==> src/rtl/apb_ucpd_rx_sym_dec.sv <==
// UCPD receive 4b5b symbol decoder: hunts for K-code ordered sets, then decodes 5b symbols to bytes.
// Optional build macro UCPD_RX_KCODE_STRICT_EN: ordered sets must match on all four K-codes.
//
// state | meaning
// IDLE  | receiver disabled, nothing tracked
// HUNT  | sliding 20-bit window compared against enabled ordered sets
// SYM   | aligned; collecting 5-bit symbols into nibbles/bytes until EOP or error
module apb_ucpd_rx_sym_dec #(
    parameter int MAX_BYTES = 264
) (
    input  logic       ic_clk,
    input  logic       ic_rst_n,
    input  logic       rx_en,
    input  logic       bit_vld,
    input  logic       bit_in,
    input  logic [8:0] rx_ordset_en,
    output logic       ordset_vld,
    output logic [2:0] ordset_type,
    output logic       byte_vld,
    output logic [7:0] rx_byte,
    output logic [9:0] rx_byte_cnt,
    output logic       eop_ok,
    output logic       sym_err,
    output logic       hrst_det,
    output logic       crst_det,
    output logic       busy
);

    localparam logic [4:0] K_S1  = 5'b11000;
    localparam logic [4:0] K_S2  = 5'b10001;
    localparam logic [4:0] K_S3  = 5'b00110;
    localparam logic [4:0] K_R1  = 5'b00111;
    localparam logic [4:0] K_R2  = 5'b11001;
    localparam logic [4:0] K_EOP = 5'b01101;

`ifdef UCPD_RX_KCODE_STRICT_EN
    localparam logic [2:0] HIT_MIN = 3'd4;
`else
    localparam logic [2:0] HIT_MIN = 3'd3;
`endif

    typedef enum logic [1:0] {
        ST_IDLE,
        ST_HUNT,
        ST_SYM
    } state_t;

    state_t      state;
    logic [19:0] hunt_sr;
    logic [4:0]  sym_sr;
    logic [2:0]  bit_cnt;
    logic [3:0]  nib_lo;
    logic        nib_have;

    logic [19:0] hunt_next;
    logic [4:0]  sym_next;
    logic        hit;
    logic [2:0]  hit_idx;
    logic [4:0]  dec;
    logic        ordset_en_unused;

    assign ordset_en_unused = ^rx_ordset_en[8:7];

    // First received symbol sits in the low 5 bits, so patterns are packed last-symbol-first.
    function automatic logic [19:0] os_pat(input logic [2:0] idx);
        case (idx)
            3'd0:    os_pat = {K_S2, K_S1, K_S1, K_S1};
            3'd1:    os_pat = {K_S3, K_S3, K_S1, K_S1};
            3'd2:    os_pat = {K_S3, K_S1, K_S3, K_S1};
            3'd3:    os_pat = {K_R2, K_R1, K_R1, K_R1};
            3'd4:    os_pat = {K_S3, K_R1, K_S1, K_R1};
            3'd5:    os_pat = {K_S3, K_R2, K_R2, K_S1};
            3'd6:    os_pat = {K_S2, K_S3, K_R2, K_S1};
            default: os_pat = 20'd0;
        endcase
    endfunction

    function automatic logic [2:0] sym_hits(input logic [19:0] a, input logic [19:0] b);
        logic [2:0] n;
        n = 3'd0;
        for (int k = 0; k < 4; k++) begin
            if (a[5*k +: 5] == b[5*k +: 5]) n = n + 3'd1;
        end
        return n;
    endfunction

    // Returns {valid, nibble}; valid=0 for K-codes and unused codes.
    function automatic logic [4:0] dec_data(input logic [4:0] s);
        case (s)
            5'b11110: dec_data = {1'b1, 4'h0};
            5'b01001: dec_data = {1'b1, 4'h1};
            5'b10100: dec_data = {1'b1, 4'h2};
            5'b10101: dec_data = {1'b1, 4'h3};
            5'b01010: dec_data = {1'b1, 4'h4};
            5'b01011: dec_data = {1'b1, 4'h5};
            5'b01110: dec_data = {1'b1, 4'h6};
            5'b01111: dec_data = {1'b1, 4'h7};
            5'b10010: dec_data = {1'b1, 4'h8};
            5'b10011: dec_data = {1'b1, 4'h9};
            5'b10110: dec_data = {1'b1, 4'hA};
            5'b10111: dec_data = {1'b1, 4'hB};
            5'b11010: dec_data = {1'b1, 4'hC};
            5'b11011: dec_data = {1'b1, 4'hD};
            5'b11100: dec_data = {1'b1, 4'hE};
            5'b11101: dec_data = {1'b1, 4'hF};
            default:  dec_data = 5'd0;
        endcase
    endfunction

    assign hunt_next = {bit_in, hunt_sr[19:1]};
    assign sym_next  = {bit_in, sym_sr[4:1]};
    assign dec       = dec_data(sym_next);

    // Descending scan so the lowest enabled index wins on multiple matches.
    always_comb begin
        hit     = 1'b0;
        hit_idx = 3'd0;
        for (int i = 6; i >= 0; i--) begin
            if (rx_ordset_en[i] && (sym_hits(hunt_next, os_pat(3'(i))) >= HIT_MIN)) begin
                hit     = 1'b1;
                hit_idx = 3'(i);
            end
        end
    end

    always_ff @(posedge ic_clk or negedge ic_rst_n) begin
        if (!ic_rst_n) begin
            state       <= ST_IDLE;
            hunt_sr     <= 20'd0;
            sym_sr      <= 5'd0;
            bit_cnt     <= 3'd0;
            nib_lo      <= 4'd0;
            nib_have    <= 1'b0;
            ordset_vld  <= 1'b0;
            ordset_type <= 3'd0;
            byte_vld    <= 1'b0;
            rx_byte     <= 8'd0;
            rx_byte_cnt <= 10'd0;
            eop_ok      <= 1'b0;
            sym_err     <= 1'b0;
            hrst_det    <= 1'b0;
            crst_det    <= 1'b0;
            busy        <= 1'b0;
        end else begin
            ordset_vld <= 1'b0;
            byte_vld   <= 1'b0;
            eop_ok     <= 1'b0;
            sym_err    <= 1'b0;
            hrst_det   <= 1'b0;
            crst_det   <= 1'b0;
            if (!rx_en) begin
                state    <= ST_IDLE;
                hunt_sr  <= 20'd0;
                sym_sr   <= 5'd0;
                bit_cnt  <= 3'd0;
                nib_have <= 1'b0;
                busy     <= 1'b0;
            end else begin
                case (state)
                    ST_IDLE: begin
                        state   <= ST_HUNT;
                        hunt_sr <= 20'd0;
                        busy    <= 1'b0;
                    end
                    ST_HUNT: begin
                        if (bit_vld) begin
                            if (hit) begin
                                // History is dropped after any match so one set fires once.
                                hunt_sr <= 20'd0;
                                if (hit_idx == 3'd3) begin
                                    hrst_det <= 1'b1;
                                end else if (hit_idx == 3'd4) begin
                                    crst_det <= 1'b1;
                                end else begin
                                    ordset_vld  <= 1'b1;
                                    ordset_type <= hit_idx;
                                    rx_byte_cnt <= 10'd0;
                                    state       <= ST_SYM;
                                    busy        <= 1'b1;
                                    bit_cnt     <= 3'd0;
                                    sym_sr      <= 5'd0;
                                    nib_have    <= 1'b0;
                                end
                            end else begin
                                hunt_sr <= hunt_next;
                            end
                        end
                    end
                    ST_SYM: begin
                        if (bit_vld) begin
                            if (bit_cnt == 3'd4) begin
                                bit_cnt <= 3'd0;
                                sym_sr  <= 5'd0;
                                if (dec[4] && !nib_have) begin
                                    nib_lo   <= dec[3:0];
                                    nib_have <= 1'b1;
                                end else if (dec[4] && (rx_byte_cnt != 10'(MAX_BYTES))) begin
                                    byte_vld <= 1'b1;
                                    rx_byte  <= {dec[3:0], nib_lo};
                                    nib_have <= 1'b0;
                                    if (rx_byte_cnt != 10'h3FF) rx_byte_cnt <= rx_byte_cnt + 10'd1;
                                end else begin
                                    if (sym_next == K_EOP && !nib_have) eop_ok <= 1'b1;
                                    else sym_err <= 1'b1;
                                    state    <= ST_HUNT;
                                    busy     <= 1'b0;
                                    hunt_sr  <= 20'd0;
                                    nib_have <= 1'b0;
                                end
                            end else begin
                                bit_cnt <= bit_cnt + 3'd1;
                                sym_sr  <= sym_next;
                            end
                        end
                    end
                    default: begin
                        state <= ST_IDLE;
                        busy  <= 1'b0;
                    end
                endcase
            end
        end
    end

endmodule

==> config.mk <==
export PLATFORM = asap7
export DESIGN_NAME = apb_ucpd_rx_sym_dec
export DESIGN_NICKNAME = d
export VERILOG_FILES = /design/src/rtl/apb_ucpd_rx_sym_dec.sv
export SDC_FILE = /design/constraint.sdc
export NUM_CORES = 1
export LEC_CHECK = 0
export BUFFER_PORTS_ARGS = -buffer_cell BUFx2_ASAP7_75t_R
export CAP_MARGIN = 10
export CORE_MARGIN = 3
export CORE_UTILIZATION = 55
export CORNER = WC
export CTS_CLUSTER_SIZE = 40
export DETAILED_ROUTE_END_ITERATION = 7
export GPL_ROUTABILITY_DRIVEN = 0
export PLACE_DENSITY = 0.86
export SLEW_MARGIN = 20
export SYNTH_ARGS = -nofsm -noshare
export SYNTH_HDL_FRONTEND = slang
export SYNTH_SLANG_ARGS = --single-unit
==> constraint.sdc <==
# times in ps, capacitances in fF
create_clock -name ic_clk -period 940 [get_ports ic_clk]
set_clock_uncertainty 5 [all_clocks]
set_input_delay 94 -clock ic_clk [delete_from_list [all_inputs] [get_ports ic_clk]]
set_output_delay 94 -clock ic_clk [all_outputs]
set_load 3 [all_outputs]
==> impl_metrics.py <==
metrics = {
    "detailed_routing": {
        "drt_wl_total_um": 1110,
        "wl_per_cell_um": 1.88,
        "drc_errors": 0,
        "vias_per_cell": 7.22,
        "drtIter0Drc": 141,
        "dr_total_vias": 4276,
        "dr.pass1.iters": 4,
        "antenna_left": 0,
    },
    "timing": {
        "max_clock_freq_mhz": 1570,
        "slew_headroom_pct": 40.8,
        "fin_hold_ws_ps": 8.71,
        "tns_ps": 0,
        "worst_pin_slew_ps": 189,
        "finalSetupViolCount": 0,
        "rsz0062_at_grt": "no",
        "hold_viol": 0,
        "finalCriticalPeriod_ps": 637,
        "setup_slack_ps": 303,
        "finalCritPeriodShare_pct": 67.8,
        "maxSlewViolCount": 0,
    },
    "grt": {
        "grt_usage_pct": 5.09,
        "grt_pass1_vias": 3925,
        "grt_max_degree": 39,
        "grt-ovfl-total": 0,
        "grt_pass1_wl_um": 1810,
    },
    "final_layout": {
        "synthToLayoutAreaGrowth_pct": 12.4,
        "antenna_cells": 0,
        "final_cell_mix": "60 x DFFASRHQNx1, 60 x TIEHIx1, 58 x INVx1, 51 x BUFx2, 35 x AO21x1",
        "fill_cells": 510,
        "finalNonFillerCells": 592,
        "num-nets-final": 527,
        "layout-drive-gt1-share_pct": 29.0,
    },
    "critical_path": {
        "path_cells": "NOR2x1 -> AND4x2 -> OA211x2 -> OA21x2 -> OR4x1 -> OR4x1 -> BUFx2 -> OAI22x1",
        "endpoint_kind": "flop",
        "crit_type": "reg -> reg",
        "rrSetupSlack_ps": 303,
        "ff2ff_path_depth": 8,
        "r2r_end": "hunt_sr[13]",
        "reg2reg_from": "hunt_sr[17]",
        "cpMaxStageDelayCell": "DFFASRHQNx1",
        "cpMostUsedCell": "OR4x1",
        "crit_required_ps": 993,
        "start_kind": "flop",
        "critPathMaxStageDelay_ps": 130,
        "crit_fanout": 19,
        "worstPathArrival_ps": 690,
    },
    "cts": {
        "clk_root_buffer_cell": "BUFx2",
        "cts_buffers": 9,
        "ctsResizeCount": 0,
        "clkTransAtPathRegs_ps": 49,
        "cts_setup_buffers": 0,
        "htreeDepth": 3,
        "ctsLongestPathBuffers": 2,
        "insertion_delay_ps": 96,
        "cts_tree": "done",
        "cts_hold_buffers": 0,
        "cts_num_sinks": 60,
    },
    "placed_design": {
        "portBuffers": 39,
        "hpwl_um": 855,
        "dp_slack_ps": 295,
        "place_inst": 576,
    },
    "logic_synthesis": {
        "yosysWarnings": 1,
        "synthFlopType": "DFFASRHQNx1",
        "synth-seq-cells": 60,
        "seq_area_frac_synth_pct": 39.4,
        "synth.avg_cell_area_um2": 0.137,
        "syn_area_um2": 57.7,
        "yosysUniqueCellTypes": 42,
        "syn_inst": 420,
        "async_flop_share_pct": 100,
    },
    "hold_path": {
        "hold_class": "in -> async",
    },
    "power_and_ir_drop": {
        "power.density_nw_per_um2": 1310,
        "leakage_uw": 0.725,
        "max-vdd-ir-drop_mv": 0.540,
    },
    "floorplan": {
        "die-width_um": 16.2,
        "die-area_um2": 264,
        "core.rowCount": 37,
        "num_io_pins": 42,
        "die_y_um": 16.2,
        "core_um2": 102,
        "initial_utilization_pct": 56.6,
    },
    "job": {
        "cap_violations": 0,
    },
    "status": {
        "run_status": "complete, no violations",
    },
}
==> where the power goes <==
part,leakage [uW],internal [uW],total [uW],switching [uW]
clock network,0.0256,20.3,41.4,21.1
logic,0.574,1.49,7.35,5.29
registers,0.125,36.0,36.3,0.192
==> state kept, by name, summed over array words and instances (netlist names), 3 cells and up <==
register     cells
hunt_sr         19
ordset_type      3
bit_cnt          3
sym_sr           4
rx_byte          8
rx_byte_cnt     10
nib_lo           4
==> worst max-delay path: cells and delay by family, from the launching register on <==
| family | cells | cell delay [ps] |
|---|---|---|
| AND/OR/NAND/NOR | 4 | 220 |
| buffers and inverters | 1 | 76 |
| flip-flops | 1 | 130 |
| AO/OA/AOI/OAI | 3 | 159 |
==> Yosys cell counts, types with 2 or more instances <==
| library cell | n | area [um2] |
|---|---|---|
| AND4x2 | 4 | 0.467 |
| OR3x1 | 14 | 1.22 |
| BUFx6f | 5 | 0.729 |
| AND3x1 | 15 | 1.31 |
| AOI21x1 | 6 | 0.700 |
| OA21x2 | 28 | 2.86 |
| OR4x1 | 9 | 0.919 |
| NAND2x1 | 14 | 1.22 |
| NAND3x1 | 2 | 0.321 |
| AO21x1 | 35 | 3.06 |
| BUFx12f | 2 | 0.525 |
| BUFx2 | 7 | 0.510 |
| OA211x2 | 19 | 2.22 |
| AOI211x1 | 3 | 0.525 |
| OR2x2 | 2 | 0.175 |
| XNOR2x2 | 2 | 0.321 |
| AO22x1 | 2 | 0.262 |
| INVx1 | 58 | 2.54 |
| DFFASRHQNx1 | 60 | 22.7 |
| AND5x1 | 7 | 0.816 |
| NOR2x1 | 26 | 2.27 |
| AND4x1 | 22 | 2.25 |
| OA31x2 | 2 | 0.437 |
| AO221x1 | 3 | 0.437 |
| AND2x2 | 29 | 2.54 |
| OAI22x1 | 20 | 2.92 |
| BUFx3 | 3 | 0.262 |
| NOR3x1 | 3 | 0.481 |
| AO32x1 | 3 | 0.350 |
| OAI21x1 | 3 | 0.350 |
==> stage by stage <==
stage / util [%] / instance area [um2] / total power (uW)
after floorplan: - / 60.3 / 43.3
after global placement: 62.1 / 63.3 / 44.7
after detailed placement: 62.1 / 63.3 / 44.8
after CTS: 63.6 / 64.9 / 85.5
after global routing: 63.6 / 64.9 / 88.2
final: 63.6 / 64.9 / 85.1
==> layout make-up <==
type / instances / area, um2 / share of cell area (%)
multi-input combinational: 282 / 30.1 / 46.5
clock inverter: 2 / 0.160 / 0.247
clock buffer: 14 / 1.41 / 2.18
sequential: 60 / 22.7 / 35.1
tie: 60 / 2.62 / 4.05
inverter: 59 / 2.62 / 4.05
timing repair buffer: 41 / 3.00 / 4.63
tap: 74 / 2.16 / 3.33
==> metal layers <==
metal  vias up  global-route usage (%)  routed length (um)
M3         259                    10.6                 579
M1        1635                       -                   -
M5           0                    1.63                  41
M7           -                       0                   0
M4          50                    1.45                  95
M2        2332                    10.9                 393
M6           0                       0                   0
==> cell families after synthesis <==
family	synth area share [%]
simple gates	25.7
compound gates	25.7
buf+inv	8.26
flops	39.4
xor+xnor	0.556
fa+ha+maj	0.227
other cells	0.0758
==> worst max path at each step <==
stage | depth (start not counted) | start | slack (ps) | to
6_report | 8 | hunt_sr[17] | 303 | hunt_sr[13]
3_3_place_gp | 9 | bit_in | 305 | hunt_sr[8]
4_1_cts | 8 | hunt_sr[3] | 310 | hunt_sr[6]
2_1_floorplan | 10 | hunt_sr[3] | 361 | hunt_sr[8]
5_1_grt | 8 | hunt_sr[3] | 291 | hunt_sr[6]
3_5_place_dp | 9 | bit_in | 295 | hunt_sr[13]
Note: power is estimated with default switching activity, not from simulation.
